==> config.mk <==
export PLATFORM = asap7
export DESIGN_NAME = load_store_io_flat
export DESIGN_NICKNAME = d
export VERILOG_FILES = /design/src/rtl/load_store_io_if.sv /design/src/rtl/load_store_io.sv /design/src/flat_wrapper.sv
export SDC_FILE = /design/constraint.sdc
export NUM_CORES = 1
export LEC_CHECK = 0
export ABC_CLOCK_PERIOD_IN_PS = 370
export BUFFER_PORTS_ARGS = -buffer_cell BUFx2_ASAP7_75t_R
export CAP_MARGIN = 30
export CORE_MARGIN = 1.2
export CORE_UTILIZATION = 30
export CORNER = TC
export DETAILED_ROUTE_END_ITERATION = 10
export HOLD_SLACK_MARGIN = 12.0
export SYNTH_ARGS = -nofsm -noshare
export SYNTH_HDL_FRONTEND = slang
export SYNTH_SLANG_ARGS = --single-unit
==> constraint.sdc <==
# times in ps, capacitances in fF
create_clock -name clock -period 370 [get_ports clock]
set_input_delay 18.5 -clock clock [delete_from_list [all_inputs] [get_ports clock]]
set_output_delay 18.5 -clock clock [all_outputs]
set_load 0.5 [all_outputs]
==> src/rtl/load_store_io_if.sv <==
// Processor load/store bus plus the output-FIFO handshake for load_store_io.
interface load_store_io_if #(
  parameter int unsigned WIDTH = 16
);
  logic [3:0]       addr;
  logic             rd_en;
  logic             wr_en;
  logic [WIDTH-1:0] wdata;
  logic [WIDTH-1:0] rdata;
  logic             stall;
  logic [WIDTH-1:0] write_out;
  logic             out_valid;
  logic             out_ready;

  modport master (
    output addr, rd_en, wr_en, wdata, out_ready,
    input  rdata, stall, write_out, out_valid
  );

  modport slave (
    input  addr, rd_en, wr_en, wdata, out_ready,
    output rdata, stall, write_out, out_valid
  );
endinterface

==> src/rtl/load_store_io.sv <==
// Memory-mapped I/O unit: NUM_IN latched input channels with valid/overrun
// flags, an OUT_DEPTH output FIFO with valid/ready handshake, and a status word.
module load_store_io #(
  parameter int unsigned WIDTH     = 16,
  parameter int unsigned NUM_IN    = 2,
  parameter int unsigned OUT_DEPTH = 4
) (
  input  logic                    clock,
  input  logic                    rst,
  load_store_io_if.slave          bus,
  input  logic [NUM_IN*WIDTH-1:0] read_in,
  input  logic [NUM_IN-1:0]       in_strobe
);

  localparam int unsigned AW = (OUT_DEPTH > 1) ? $clog2(OUT_DEPTH) : 1;
  localparam int unsigned CW = $clog2(OUT_DEPTH) + 1;
  localparam logic [3:0] ADDR_PUSH   = 4'd8;
  localparam logic [3:0] ADDR_STATUS = 4'd9;

  logic [WIDTH-1:0]  hold [NUM_IN];
  logic [NUM_IN-1:0] valid;
  logic [NUM_IN-1:0] overrun;
  logic [NUM_IN-1:0] load_hit;

  logic [WIDTH-1:0]  mem [OUT_DEPTH];
  logic [AW-1:0]     head;
  logic [AW-1:0]     tail;
  logic [CW-1:0]     count;
  logic              fifo_empty;
  logic              fifo_full;
  logic              push_req;
  logic              push;
  logic              pop;

  logic [WIDTH-1:0]  status;
  logic [WIDTH-1:0]  load_data;
  logic [WIDTH-1:0]  rdata_q;

  assign fifo_empty = (count == '0);
  assign fifo_full  = (count == CW'(OUT_DEPTH));
  assign push_req   = bus.wr_en & (bus.addr == ADDR_PUSH);
  assign push       = push_req & ~fifo_full;
  // Full blocks the push even when the head pops in the same cycle.
  assign pop        = ~fifo_empty & bus.out_ready;

  assign bus.stall     = push_req & fifo_full;
  assign bus.out_valid = ~fifo_empty;
  assign bus.write_out = fifo_empty ? '0 : mem[head];
  assign bus.rdata     = rdata_q;

  always_comb begin
    status                  = '0;
    status[NUM_IN-1:0]      = valid;
    status[NUM_IN]          = |overrun;
    status[NUM_IN+1]        = fifo_empty;
    status[NUM_IN+2]        = fifo_full;
    status[NUM_IN+3 +: CW]  = count;
  end

  always_comb begin
    load_data = '0;
    load_hit  = '0;
    for (int unsigned i = 0; i < NUM_IN; i++) begin
      if (bus.addr == 4'(i)) begin
        load_data   = hold[i];
        load_hit[i] = bus.rd_en;
      end
    end
    if (bus.addr == ADDR_STATUS) load_data = status;
  end

  always_ff @(posedge clock or negedge rst) begin
    if (!rst) begin
      rdata_q <= '0;
    end else if (bus.rd_en) begin
      rdata_q <= load_data;
    end
  end

  // A load and a capture on the same channel: the load sees the old hold value,
  // the flag stays set and overrun clears because the old value was consumed.
  always_ff @(posedge clock or negedge rst) begin
    if (!rst) begin
      for (int unsigned i = 0; i < NUM_IN; i++) hold[i] <= '0;
      valid   <= '0;
      overrun <= '0;
    end else begin
      for (int unsigned i = 0; i < NUM_IN; i++) begin
        if (in_strobe[i]) begin
          hold[i]    <= read_in[i*WIDTH +: WIDTH];
          valid[i]   <= 1'b1;
          overrun[i] <= ~load_hit[i] & (overrun[i] | valid[i]);
        end else if (load_hit[i]) begin
          valid[i]   <= 1'b0;
          overrun[i] <= 1'b0;
        end
      end
    end
  end

  always_ff @(posedge clock) begin
    if (push) mem[tail] <= bus.wdata;
  end

  always_ff @(posedge clock or negedge rst) begin
    if (!rst) begin
      head  <= '0;
      tail  <= '0;
      count <= '0;
    end else begin
      if (push) tail <= tail + 1'b1;
      if (pop)  head <= head + 1'b1;
      count <= count + CW'(push) - CW'(pop);
    end
  end

endmodule

==> src/flat_wrapper.sv <==
// flat-port wrapper written by rule: the top's interface ports become plain ports
module load_store_io_flat 
#(
  parameter int unsigned WIDTH     = 16,
  parameter int unsigned NUM_IN    = 2,
  parameter int unsigned OUT_DEPTH = 4
)
  (clock, rst, read_in, in_strobe, bus_addr, bus_rd_en, bus_wr_en, bus_wdata, bus_out_ready, bus_rdata, bus_stall, bus_write_out, bus_out_valid);
  load_store_io_if #(.WIDTH(WIDTH)) bus_i ();
  input  logic clock;
  input  logic rst;
  input  logic [NUM_IN*WIDTH-1:0] read_in;
  input  logic [NUM_IN-1:0] in_strobe;
  input wire logic [$bits(bus_i.addr)-1:0] bus_addr;
  input wire logic [$bits(bus_i.rd_en)-1:0] bus_rd_en;
  input wire logic [$bits(bus_i.wr_en)-1:0] bus_wr_en;
  input wire logic [$bits(bus_i.wdata)-1:0] bus_wdata;
  input wire logic [$bits(bus_i.out_ready)-1:0] bus_out_ready;
  output wire logic [$bits(bus_i.rdata)-1:0] bus_rdata;
  output wire logic [$bits(bus_i.stall)-1:0] bus_stall;
  output wire logic [$bits(bus_i.write_out)-1:0] bus_write_out;
  output wire logic [$bits(bus_i.out_valid)-1:0] bus_out_valid;
  assign bus_i.addr = bus_addr;
  assign bus_i.rd_en = bus_rd_en;
  assign bus_i.wr_en = bus_wr_en;
  assign bus_i.wdata = bus_wdata;
  assign bus_i.out_ready = bus_out_ready;
  assign bus_rdata = bus_i.rdata;
  assign bus_stall = bus_i.stall;
  assign bus_write_out = bus_i.write_out;
  assign bus_out_valid = bus_i.out_valid;
  load_store_io #(.WIDTH(WIDTH), .NUM_IN(NUM_IN), .OUT_DEPTH(OUT_DEPTH)) u_core (.clock(clock), .rst(rst), .bus(bus_i), .read_in(read_in), .in_strobe(in_strobe));
endmodule
After elaboration in Yosys (flattened, before gate mapping)
Memory sizes are Yosys's and may differ from the RTL's.
Index checks and enable logic that the tools add are counted.
{"block": "classes", "bitwise": 12, "muxes": 14, "n_reduce_logical": 5, "n_eq_ne": 4, "add_sub_neg": 4}
{"cell": "$mux W16", "count": 4}
{"cell": "$mux W1", "count": 10}
{"cell": "$eq A4 B4 Y1 const B", "count": 2}
{"cell": "$and A1 B1 Y1", "count": 6}
{"cell": "$add A2 B1 Y2 const B", "count": 2}
{"cell": "$eq A4 B1 Y1 const B", "count": 1}
{"cell": "$logic_not A4 Y1", "count": 1}
{"cell": "$not A1 Y1", "count": 4}
{"cell": "$reduce_bool A2 Y1", "count": 2}
{"cell": "$add A3 B1 Y3", "count": 1}
{"cell": "$eq A3 B3 Y1 const B", "count": 1}
{"cell": "$logic_not A3 Y1", "count": 1}
{"cell": "$sub A3 B1 Y3", "count": 1}
{"cell": "$or A1 B1 Y1", "count": 2}
{"cell": "$reduce_or A2 Y1", "count": 1}
{"block": "totals", "mem_bits_rw": 64, "in_bits": 59, "register_bits": 59, "mem_count": 1, "wordCells": 50}
{"name": "u_core.mem", "depth": 4, "word_bits": 16, "rd": 1, "rd_clocked_by_memory_dff": 0, "write_ports": 1, "line_no": "load_store_io.sv:25", "text": "logic [WIDTH-1:0] mem [OUT_DEPTH];"}

Longest topological paths before layout
Gate-level depths: netlist of the first run.
{"block": "logic_depth", "depth_word": 5, "ltp_mapped": 8}

Least setup slack after synthesis of the first run
Ideal clock, no wire load.
{"block": "synth_path", "kind": "register to register", "startpoint": "register u_core.count[0]", "endpoint": "register u_core.count[2]", "setup_ps": 18.9, "arrival_time_ps": 293.8, "stages_incl_launch_ff": 9, "synth_period_minus_slack_ps": 312.7, "n_path_buf": 1, "slack_ps": 57.3, "cell_sequence": "DFFASRHQNx1 > INVx1 > OR3x1 > BUFx2 > AND2x2 > NAND2x1 > FAx1 > XNOR2x2 > XNOR2x2"}
{"block": "synth_between", "elab_chain_cells": 5, "word_cells_on_any_way": 8, "classes_between": "2 x add/sub; 1 x eq/ne; 4 x bitwise; 1 x reduce/logical"}
{"element": "start, declared", "line_no": "load_store_io.sv:28", "text": "logic [CW-1:0] count;"}
{"element": "start signal, assigned", "line_no": "load_store_io.sv:113", "text": "count <= count + CW'(push) - CW'(pop);"}
{"element": "$eq A3 B3 Y1", "line_no": "load_store_io.sv:40", "text": "assign fifo_full = (count == CW'(OUT_DEPTH));"}
{"element": "$not A1 Y1", "line_no": "load_store_io.sv:42", "text": "assign push = push_req & ~fifo_full;"}
{"element": "$and A1 B1 Y1", "line_no": "load_store_io.sv:42"}
{"element": "$add A3 B1 Y3", "line_no": "load_store_io.sv:113"}
{"element": "$sub A3 B1 Y3 *", "line_no": "load_store_io.sv:113"}
Mark *: on every way between the ends. The rest lies on a longest branch, timed or not.
A chain may end at the register's enable or synchronous reset.

Worst setup path after layout of the first run
{"block": "layout_path", "startpoint": "register u_core.count[0]", "endpoint": "output bus_write_out[14]"}
{"block": "layout_between", "elab_chain_cells": 2}
{"element": "$logic_not A3 Y1", "line_no": "load_store_io.sv:39", "text": "assign fifo_empty = (count == '0);"}
{"element": "$mux W16", "line_no": "load_store_io.sv:48", "text": "assign bus.write_out = fifo_empty ? '0 : mem[head];"}
{"element": "end, declared", "line_no": "flat_wrapper.sv:21", "text": "output wire logic [$bits(bus_i.write_out)-1:0] bus_write_out;"}
No other way between the ends.

==> reports/results.txt, run 1 <==
outcome: completed
TritonCTS clock tree: built
gr busiest metal: M2
Post-DRT Antenna Nets: 0
Synth Register Bits: 123
core box area: 274.8 um^2
M3 usage: 12.60%
Root Driver: BUFx4
vias per cell: 5.932
number of fill cells: 1332
min Tclk post-route: 338.4 ps
Slew @ Worst Pin: 188.8 ps
CTS Buffer Depth: 2
CTS clk-pin slew, worst paths: 16 ps
final hold vios: 0
Clock Skews: 6.804 ps
Sink Count: 123
post-route insts no fill: 1100
Max Cap Violations: 0
leakage: 89.93 nW
Max Slew Vio Count: 0
Initial Utilization: 30.69%
post-CTS resize count: 0
vias in the first global route: 6170
critical path type: reg -> out
Peak VDD IR: 0.007381 V
Post-Route WL: 1.868 mm
Mean Syn Cell Area: 0.1374 um^2
Total GRT Usage: 6.232%
die span in y: 19.17 um
grt M4 use: 1.702%
first-pass GRT wire length: 2.938 mm
global placement routability congestion: 0.5413
CP Max Fanout: 19
Cells after Synth: 614
H-tree depth: 4
Syn. warnings: 1
Distinct cells, synth: 30
Async S/R FF share, synth: 47.97%
drt first-iter violations: 174
PD cells: 14370 nW/um^2
number of buffers created by CTS: 17
Skew-Pair Late Insertion Delay: 85 ps
Synth Flop Type: DFFHQNx1
DR pass1 iterations: 4
Design Area, Final: 116.4 um^2
Die Area: 367.4 um^2
Placed Area: 95.05 um^2
Critical Path Source: u_core.count[0]$_DFF_PN0_
Boundary Pins: 93
ant diodes: 0
sequential-to-total area share from yosys stat: 48.64%
Layout area overhead: 37.96%
hpwl dp: 1.163 mm
max frequency: 2.955 GHz
Cell Area, Synth: 84.35 um^2
Finish-stage setup viols: 0
Wirelength per Cell: 1.698 um
Worst Path Required: 352 ps
Post-Place Cells: 861
grt ovf: 0
max-slew headroom at the worst pin: 40.99%
Worst setup EP type: output port
DRC: 0
num rows: 61
NumNets Final: 1025
die width: 19.17 um
largest net degree at the start of global routing: 66
hold-fix buffers at CTS: 179
RSZ-0062 raised after global routing: no
worst min path class: in -> reg
postcts setup bufs: 0
vias after detailed routing: 6525
final cycle utilization of the critical path: 91.46%
Arr. time, crit path: 320 ps
total negative slack: 0 ps
R2R Path Start: u_core.count[0]$_DFF_PN0_
share of layout cells above drive strength 1: 48.26%
worst hold slack: 14.01 ps
Setup crit start kind: register
PortBufs: 92
M2 Use GR: 13.74%
HP Start: bus_rd_en
==> Yosys cell counts, types with 2 or more instances <==
library cell	n	area (um^2)
OR3x1	8	0.6998
BUFx3	6	0.5249
DFFASRHQNx1	59	22.37
OAI22x1	3	0.4374
AO21x2	30	3.062
NAND2x1	37	3.237
AND4x1	13	1.327
OA211x2	34	3.966
AO21x1	70	6.124
OA21x2	24	2.449
BUFx2	22	1.604
OR4x1	2	0.2041
AND2x2	26	2.274
OAI21x1	5	0.5832
XNOR2x2	6	0.9623
INVx1	85	3.718
AND4x2	3	0.3499
AND3x1	2	0.1750
OR2x2	5	0.4374
DFFHQNx1	64	18.66
BUFx6f	8	1.166
AO221x1	12	1.750
NOR2x1	83	7.261
==> sequential cells by signal, summed over array words and instances (netlist names) <==
signal and count:
u_core.mem 64, u_core.hold 32, u_core.bus.rdata 16, u_core.count 3
u_core.head 2, u_core.overrun 2, u_core.tail 2, u_core.valid 2
==> worst paths after layout <==
check	endpoint	slack, ps	cells past startpoint
hold reg to reg	u_core.bus.rdata[7]$_DFFE_PN0P_	62	1
hold / removal	u_core.bus.rdata[3]$_DFFE_PN0P_	14	4
setup reg to reg	u_core.mem[2][12]$_DFFE_PP_	42	7
min in group asynchronous	u_core.hold[11]$_DFFE_PN0P_	24	6
max in group asynchronous	u_core.hold[24]$_DFFE_PN0P_	274	6
setup / recovery	bus_write_out[14]	32	5
==> power by group <==
part	switching (mW)	leakage [nW]	total, mW	internal, mW
Clock	0.201	7.01	0.415	0.215
Combinational	0.253	58.7	0.631	0.379
Sequential	0.0824	24.3	0.625	0.543
==> layout by cell type (no fill, tap or decap), types with 4 or more instances in the layout <==
cell,instances
AO221x1,12
BUFx2,299
OR3x1,8
BUFx10,16
BUFx3,7
NOR2x1,83
DFFASRHQNx1,59
OA21x2,24
AO21x2,30
OA211x2,34
BUFx6f,4
DFFHQNx1,64
XNOR2x2,6
OAI21x1,5
INVx6,4
AND2x2,26
OR2x2,5
NAND2x1,37
INVx1,85
AND4x1,13
TIEHIx1,59
AO21x1,70
==> cells by family after synthesis <==
kind of cell    after synthesis  share of synthesized area, %
simple gates                181                         19.41
flops                       123                         48.64
fa+ha+maj                     1                        0.2420
buf+inv                     122                         8.453
other cells                   1                       0.05186
xor+xnor                      6                         1.141
compound gates              180                         22.06
==> metal layers <==
layer  routed length (um)  vias up
M5                     81        0
M1                      -     2666
M6                      0        0
M4                    138       80
M2                    706     3457
M7                      0        -
M3                    942      322
==> critical path: stages (launching register included) <==
cell and delay (ps):
DFFASRHQNx1 76, INVx1 32, OR3x1 37, BUFx3 36
OA21x2 29, BUFx2 18
==> stage by stage <==
step                setup slack [ps]  total power [mW]  util [%]
floorplan                      57.30             1.094         -
global placement               69.06             1.208     34.59
detailed placement             65.88             1.209     34.59
CTS                            31.05             1.677     41.60
global route                   17.77             1.733     42.34
finish                         31.61             1.672     42.34
==> layout make-up <==
cell class	instances	area, um^2	area share (%)
tie	59	2.581	2.218
clock buffer	17	3.368	2.894
multi-input combinational	368	36.14	31.06
sequential	123	41.03	35.26
clock inverter	15	2.858	2.456
timing repair buffer	310	22.99	19.76
tap	122	3.558	3.057
inverter	86	3.835	3.295
Power figures use the tool's default switching activity.
==> run 2, diff against run 1 <==
--- a/config.mk
+++ b/config.mk
@@ -5,7 +5,7 @@
 export SDC_FILE = /design/constraint.sdc
 export NUM_CORES = 1
 export LEC_CHECK = 0
-export ABC_CLOCK_PERIOD_IN_PS = 370
+export ABC_CLOCK_PERIOD_IN_PS = 340
 export BUFFER_PORTS_ARGS = -buffer_cell BUFx2_ASAP7_75t_R
 export CAP_MARGIN = 30
 export CORE_MARGIN = 1.2
==> constraint.sdc (replaced) <==
# times in ps, capacitances in fF
create_clock -name clock -period 340 [get_ports clock]
set_input_delay 17 -clock clock [delete_from_list [all_inputs] [get_ports clock]]
set_output_delay 17 -clock clock [all_outputs]
set_load 0.5 [all_outputs]
==> run 2 against run 1 <==
Via count is 1.5% higher. Largest power group unchanged. Total power is 14% higher. Core utilization is 0.84 points higher. Final cell count rose by 2.0%. Critical path depth unchanged.
==> reports/results.txt, run 2 (synthesized netlist as in run 1, its figures left out) <==
worst hold slack: 12.36 ps (-1.655 ps)
RSZ-0062 raised after global routing: no
Design Area, Final: 118.7 um^2 (+2.0%)
number of buffers created by CTS: 17 (unchanged)
Max Cap Violations: 0 (unchanged)
global placement routability congestion: 0.5184 (-4.2%)
die span in y: 19.17 um (unchanged)
share of layout cells above drive strength 1: 49.30% (+1.0 points)
Setup crit start kind: register
post-route insts no fill: 1122 (+2.0%)
sw power: 576.6 uW (+7.7%)
critical path type: reg -> out
Skew-Pair Late Insertion Delay: 86 ps (about the same)
PD cells: 16120 nW/um^2 (+12%)
largest net degree at the start of global routing: 60 (-9.1%)
vias after detailed routing: 6620 (+1.5%)
TritonCTS clock tree: built
PortBufs: 92 (unchanged)
Reg power frac: 35.5% (-1.9 points)
leakage: 93.53 nW (+4.0%)
final hold vios: 0 (unchanged)
M2 wire length: 738 um (+4.5%)
commonest non-fill, non-tap cell in the layout: BUFx2
ant diodes: 0 (unchanged)
crit path max-delay cell type: DFFASRHQNx1
max frequency: 3.081 GHz
Post-Place Cells: 866 (+0.58%)
routed wl M4: 118 um (-14%)
Arr. time, crit path: 308 ps (-12 ps)
post-CTS resize count: 0 (unchanged)
fin util: 43.19% (+0.84 points)
Worst setup EP type: output port
first-pass GRT wire length: 2.953 mm (+0.51%)
Layout area overhead: 40.71%
CP max stage delay: 72 ps (-5 ps)
Comb pwr share: 36.7% (-1.1 points)
Peak VDD IR: 0.008543 V (+16%)
max-slew headroom at the worst pin: 41.50% (+0.51 points)
Sw Ratio: 30.13% (-1.9 points)
max reg flops: 64 (unchanged)
Root Driver: BUFx4
Worst Path Required: 323 ps (-28 ps)
grt ovf: 0 (unchanged)
cell-internal power: 1.337 mW (+18%)
postcts setup bufs: 0 (unchanged)
CP Max Fanout: 19 (unchanged)
Final Total Pwr: 1.913 mW (+14%)
pre-CTS setup slack: 51.33 ps (-14.55 ps)
DR top layer: M5
min Tclk post-route: 324.6 ps
Boundary Pins: 93 (unchanged)
vias per cell: 5.900 (-0.53%)
NumNets Final: 1047 (+2.1%)
worst min path class: in -> reg
Max Slew Vio Count: 0 (unchanged)
die width: 19.17 um (unchanged)
final cycle utilization of the critical path: 95.46%
vias in the first global route: 6317 (+2.4%)
hpwl dp: 1.178 mm (+1.3%)
M3 wire len: 945 um (+0.32%)
outcome: completed
Post-Route WL: 1.887 mm (+1.0%)
Finish-stage setup viols: 0 (unchanged)
Die Area: 367.4 um^2 (unchanged)
Largest Register: u_core.mem
core box area: 274.8 um^2 (unchanged)
H-tree depth: 4 (unchanged)
Slew @ Worst Pin: 187.2 ps (-1.628 ps)
Wirelength per Cell: 1.682 um (-0.96%)
final worst slack: 15.44 ps (-16.17 ps)
num rows: 61 (unchanged)
Clock Skews: 7.611 ps (+0.8078 ps)
total negative slack: 0 ps (unchanged)
Cell Chain, Critical Path: INVx1 > OR3x1 > BUFx3 > OA21x2 > BUFx2
Initial Utilization: 30.69% (unchanged)
CTS clk-pin slew, worst paths: 20 ps (+3 ps)
Sink Count: 123 (unchanged)
DR pass1 iterations: 4 (unchanged)
drt first-iter violations: 190 (+9.2%)
most frequent cells in the layout: BUFx2, INVx1, NOR2x1
Clock power frac: 27.8% (+3.0 points)
CTS Buffer Depth: 2 (unchanged)
DRC: 0 (unchanged)
Total GRT Usage: 6.226% (-0.0063 points)
Placed Area: 95.54 um^2 (+0.52%)
Post-DRT Antenna Nets: 0 (unchanged)
## run 2: power groups by stage
stage | clock network, mW | logic (mW) | registers, mW
floorplan | 0 | 0.506 | 0.685
global route | 0.551 | 0.744 | 0.687
finish | 0.533 | 0.702 | 0.679
global placement | 0 | 0.630 | 0.692
detailed placement | 0 | 0.634 | 0.691
CTS | 0.538 | 0.698 | 0.680
## run 2: what timing repair did
item	4_1_cts	5_1_grt
hold endpoints to repair	179	108
hold buffers	180	44
setup endpoints to repair	0	0
## run 2: final cells by class
class / count / area [um^2]
multi-input combinational: 368 / 36.14
inverter: 86 / 3.835
clock inverter: 11 / 1.925
sequential: 123 / 41.03
timing repair buffer: 332 / 24.73
tap: 122 / 3.558
clock buffer: 21 / 4.884
fill: 1348 / 156.1
tie: 59 / 2.581
## run 2: metal layers
| metal | up-vias | GRT usage [%] |
|---|---|---|
| M1 | 2710 | - |
| M7 | - | 0 |
| M4 | 78 | 1.575 |
| M2 | 3556 | 13.52 |
| M5 | 0 | 2.358 |
| M6 | 0 | 0 |
| M3 | 276 | 12.91 |
## run 2: worst paths after layout
kind / from / endpoint / slack [ps] / depth (start not counted)
worst max-delay path: u_core.count[1]$_DFF_PN0_ / bus_write_out[5] / 15 / 5
worst min-delay path: bus_rd_en / u_core.bus.rdata[2]$_DFFE_PN0P_ / 12 / 4
worst max register to register: u_core.count[1]$_DFF_PN0_ / u_core.mem[1][14]$_DFFE_PP_ / 33 / 7
worst min register to register: u_core.hold[25]$_DFFE_PN0P_ / u_core.bus.rdata[9]$_DFFE_PN0P_ / 68 / 2
max in group asynchronous: rst / u_core.count[0]$_DFF_PN0_ / 194 / 6
min in group asynchronous: rst / u_core.hold[25]$_DFFE_PN0P_ / 25 / 5
## run 2: critical path: cells and delay by family (launching register included)
kind	cells	cell delay, ps
simple gates	1	36
compound gates	1	30
buf+inv	3	82
flops	1	72
==> run 3, diff against run 2 <==
--- a/config.mk
+++ b/config.mk
@@ -13,6 +13,7 @@
 export CORNER = TC
 export DETAILED_ROUTE_END_ITERATION = 10
 export HOLD_SLACK_MARGIN = 12.0
+export RECOVER_POWER = 100
 export SYNTH_ARGS = -nofsm -noshare
 export SYNTH_HDL_FRONTEND = slang
 export SYNTH_SLANG_ARGS = --single-unit
==> run 3 against run 2 <==
Clock skew down 0.70 ps. Global-route usage unchanged. Sequential share of layout area about the same. Largest power group unchanged. Worst setup slack worse by 3.4 ps. Core utilization about the same. Largest cell class unchanged. Die area unchanged. Via count up 0.18%. Critical path type unchanged. Clock power about the same. Final area about the same.
==> reports/results.txt, run 3 (synthesized netlist as in run 1, its figures left out) <==
outcome: completed
vias in the first global route: 6317 (unchanged)
Skew-Pair Late Insertion Delay: 85 ps (about the same)
Post-Place Cells: 866 (unchanged)
Worst Path Required: 323 ps (about the same)
routed wl M4: 127 um (+7.6%)
num rows: 61 (unchanged)
RSZ-0062 raised after global routing: no
NumNets Final: 1047 (unchanged)
Sink Count: 123 (unchanged)
Arr. time, crit path: 311 ps (+3 ps)
TritonCTS clock tree: built
CTS Buffer Depth: 2 (unchanged)
final cycle utilization of the critical path: 96.46% (+1.0 points)
Boundary Pins: 93 (unchanged)
max reg flops: 64 (unchanged)
core box area: 274.8 um^2 (unchanged)
Peak VDD IR: 0.008497 V (-0.54%)
Post-DRT Antenna Nets: 0 (unchanged)
CTS clk-pin slew, worst paths: 18 ps (about the same)
number of fill cells: 1345 (-0.22%)
post-route insts no fill: 1122 (unchanged)
ant diodes: 0 (unchanged)
Finish-stage setup viols: 0 (unchanged)
Root Driver: BUFx4
max frequency: 3.049 GHz (-1.0%)
Total GRT Usage: 6.226% (unchanged)
critical path type: reg -> out
hpwl dp: 1.178 mm (unchanged)
max-slew headroom at the worst pin: 41.96% (+0.45 points)
first-pass GRT wire length: 2.953 mm (unchanged)
final hold vios: 0 (unchanged)
Wirelength per Cell: 1.682 um (unchanged)
Largest Register: u_core.mem
PD cells: 16130 nW/um^2 (about the same)
number of buffers created by CTS: 17 (unchanged)
die width: 19.17 um (unchanged)
post-CTS resize count: 0 (unchanged)
Placed Area: 95.54 um^2 (unchanged)
Final Total Pwr: 1.913 mW (about the same)
CP Max Fanout: 50 (+31)
DR pass1 iterations: 4 (unchanged)
global placement routability congestion: 0.5184 (unchanged)
H-tree depth: 4 (unchanged)
Max Cap Violations: 0 (unchanged)
Slew @ Worst Pin: 185.7 ps (-1.455 ps)
Initial Utilization: 30.69% (unchanged)
total negative slack: 0 ps (unchanged)
Setup crit start kind: register
Worst setup EP type: output port
Max Slew Vio Count: 0 (unchanged)
commonest non-fill, non-tap cell in the layout: BUFx2
leakage: 93.33 nW (-0.21%)
M2 wire length: 734 um (-0.54%)
M3 wire len: 940 um (-0.53%)
Post-Route WL: 1.887 mm (unchanged)
postcts setup bufs: 0 (unchanged)
share of layout cells above drive strength 1: 49.10% (-0.20 points)
worst hold slack: 13.37 ps (+1.017 ps)
most frequent cells in the layout: BUFx2, INVx1, NOR2x1
DRC: 0 (unchanged)
die span in y: 19.17 um (unchanged)
Die Area: 367.4 um^2 (unchanged)
drt first-iter violations: 193 (+1.6%)
Design Area, Final: 118.6 um^2 (about the same)
largest net degree at the start of global routing: 60 (unchanged)
Layout area overhead: 40.64% (about the same)
grt ovf: 0 (unchanged)
PortBufs: 92 (unchanged)
flop2flop setup slack: 16 ps (-17 ps)
vias after detailed routing: 6632 (+0.18%)
Clock Skews: 6.912 ps (-0.6997 ps)
min Tclk post-route: 327.9 ps (+3.384 ps)
vias per cell: 5.911 (+0.18%)
worst min path class: in -> reg
-- run 3: path summary, 6_finish.rpt --
check	from	endpoint	cells past startpoint
max reg2reg	u_core.count[1]$_DFF_PN0_	u_core.mem[2][13]$_DFFE_PP_	7
max	u_core.head[1]$_DFFE_PN0P_	bus_write_out[9]	5
min reg2reg	u_core.hold[25]$_DFFE_PN0P_	u_core.bus.rdata[9]$_DFFE_PN0P_	2
min	bus_rd_en	u_core.bus.rdata[2]$_DFFE_PN0P_	4
max in group asynchronous	rst	u_core.count[0]$_DFF_PN0_	6
min in group asynchronous	rst	u_core.hold[25]$_DFFE_PN0P_	5
-- run 3: critical path: stages (launching register included) --
cell and delay, ps:
DFFASRHQNx1 65, BUFx6f 34, NAND2x1 31, OA211x2 31, OA21x2 22, BUFx2 18
-- run 3: metrics by stage --
stage,util [%],worst slack [ps]
after floorplan,-,27.30
after global placement,34.77,55.03
after detailed placement,34.77,51.33
after CTS,42.02,12.51
after global routing,43.16,4.218
final,43.16,12.05
-- run 3: metal layers --
metal	part of all wire [%]	global-route usage, %
M2	39	13.52
M3	50	12.91
M4	6.7	1.575
M5	4.5	2.358
M6	0	0
M7	0	0
-- run 3: timing repair --
action / CTS / global route
endpoints found under the setup margin: 0 / 0
hold buffers: 180 / 44
hold endpoints to repair: 179 / 108
-- run 3: power by group --
group          total (mW)  internal, mW  switching [mW]
Clock               0.532         0.324           0.208
Combinational       0.702         0.421           0.281
Sequential          0.679         0.591          0.0881
Total                1.91          1.34           0.576
-- run 3: layout make-up --
cell class / instances / area, um^2 / area share [%]
flip-flops and latches: 123 / 41.03 / 34.59
tie cells: 59 / 2.581 / 2.176
inverters: 86 / 3.835 / 3.233
multi-input cells: 368 / 36.11 / 30.44
clock buffers: 21 / 4.884 / 4.117
well taps: 122 / 3.558 / 2.999
repair buffers: 332 / 24.70 / 20.82
clock inverters: 11 / 1.925 / 1.622
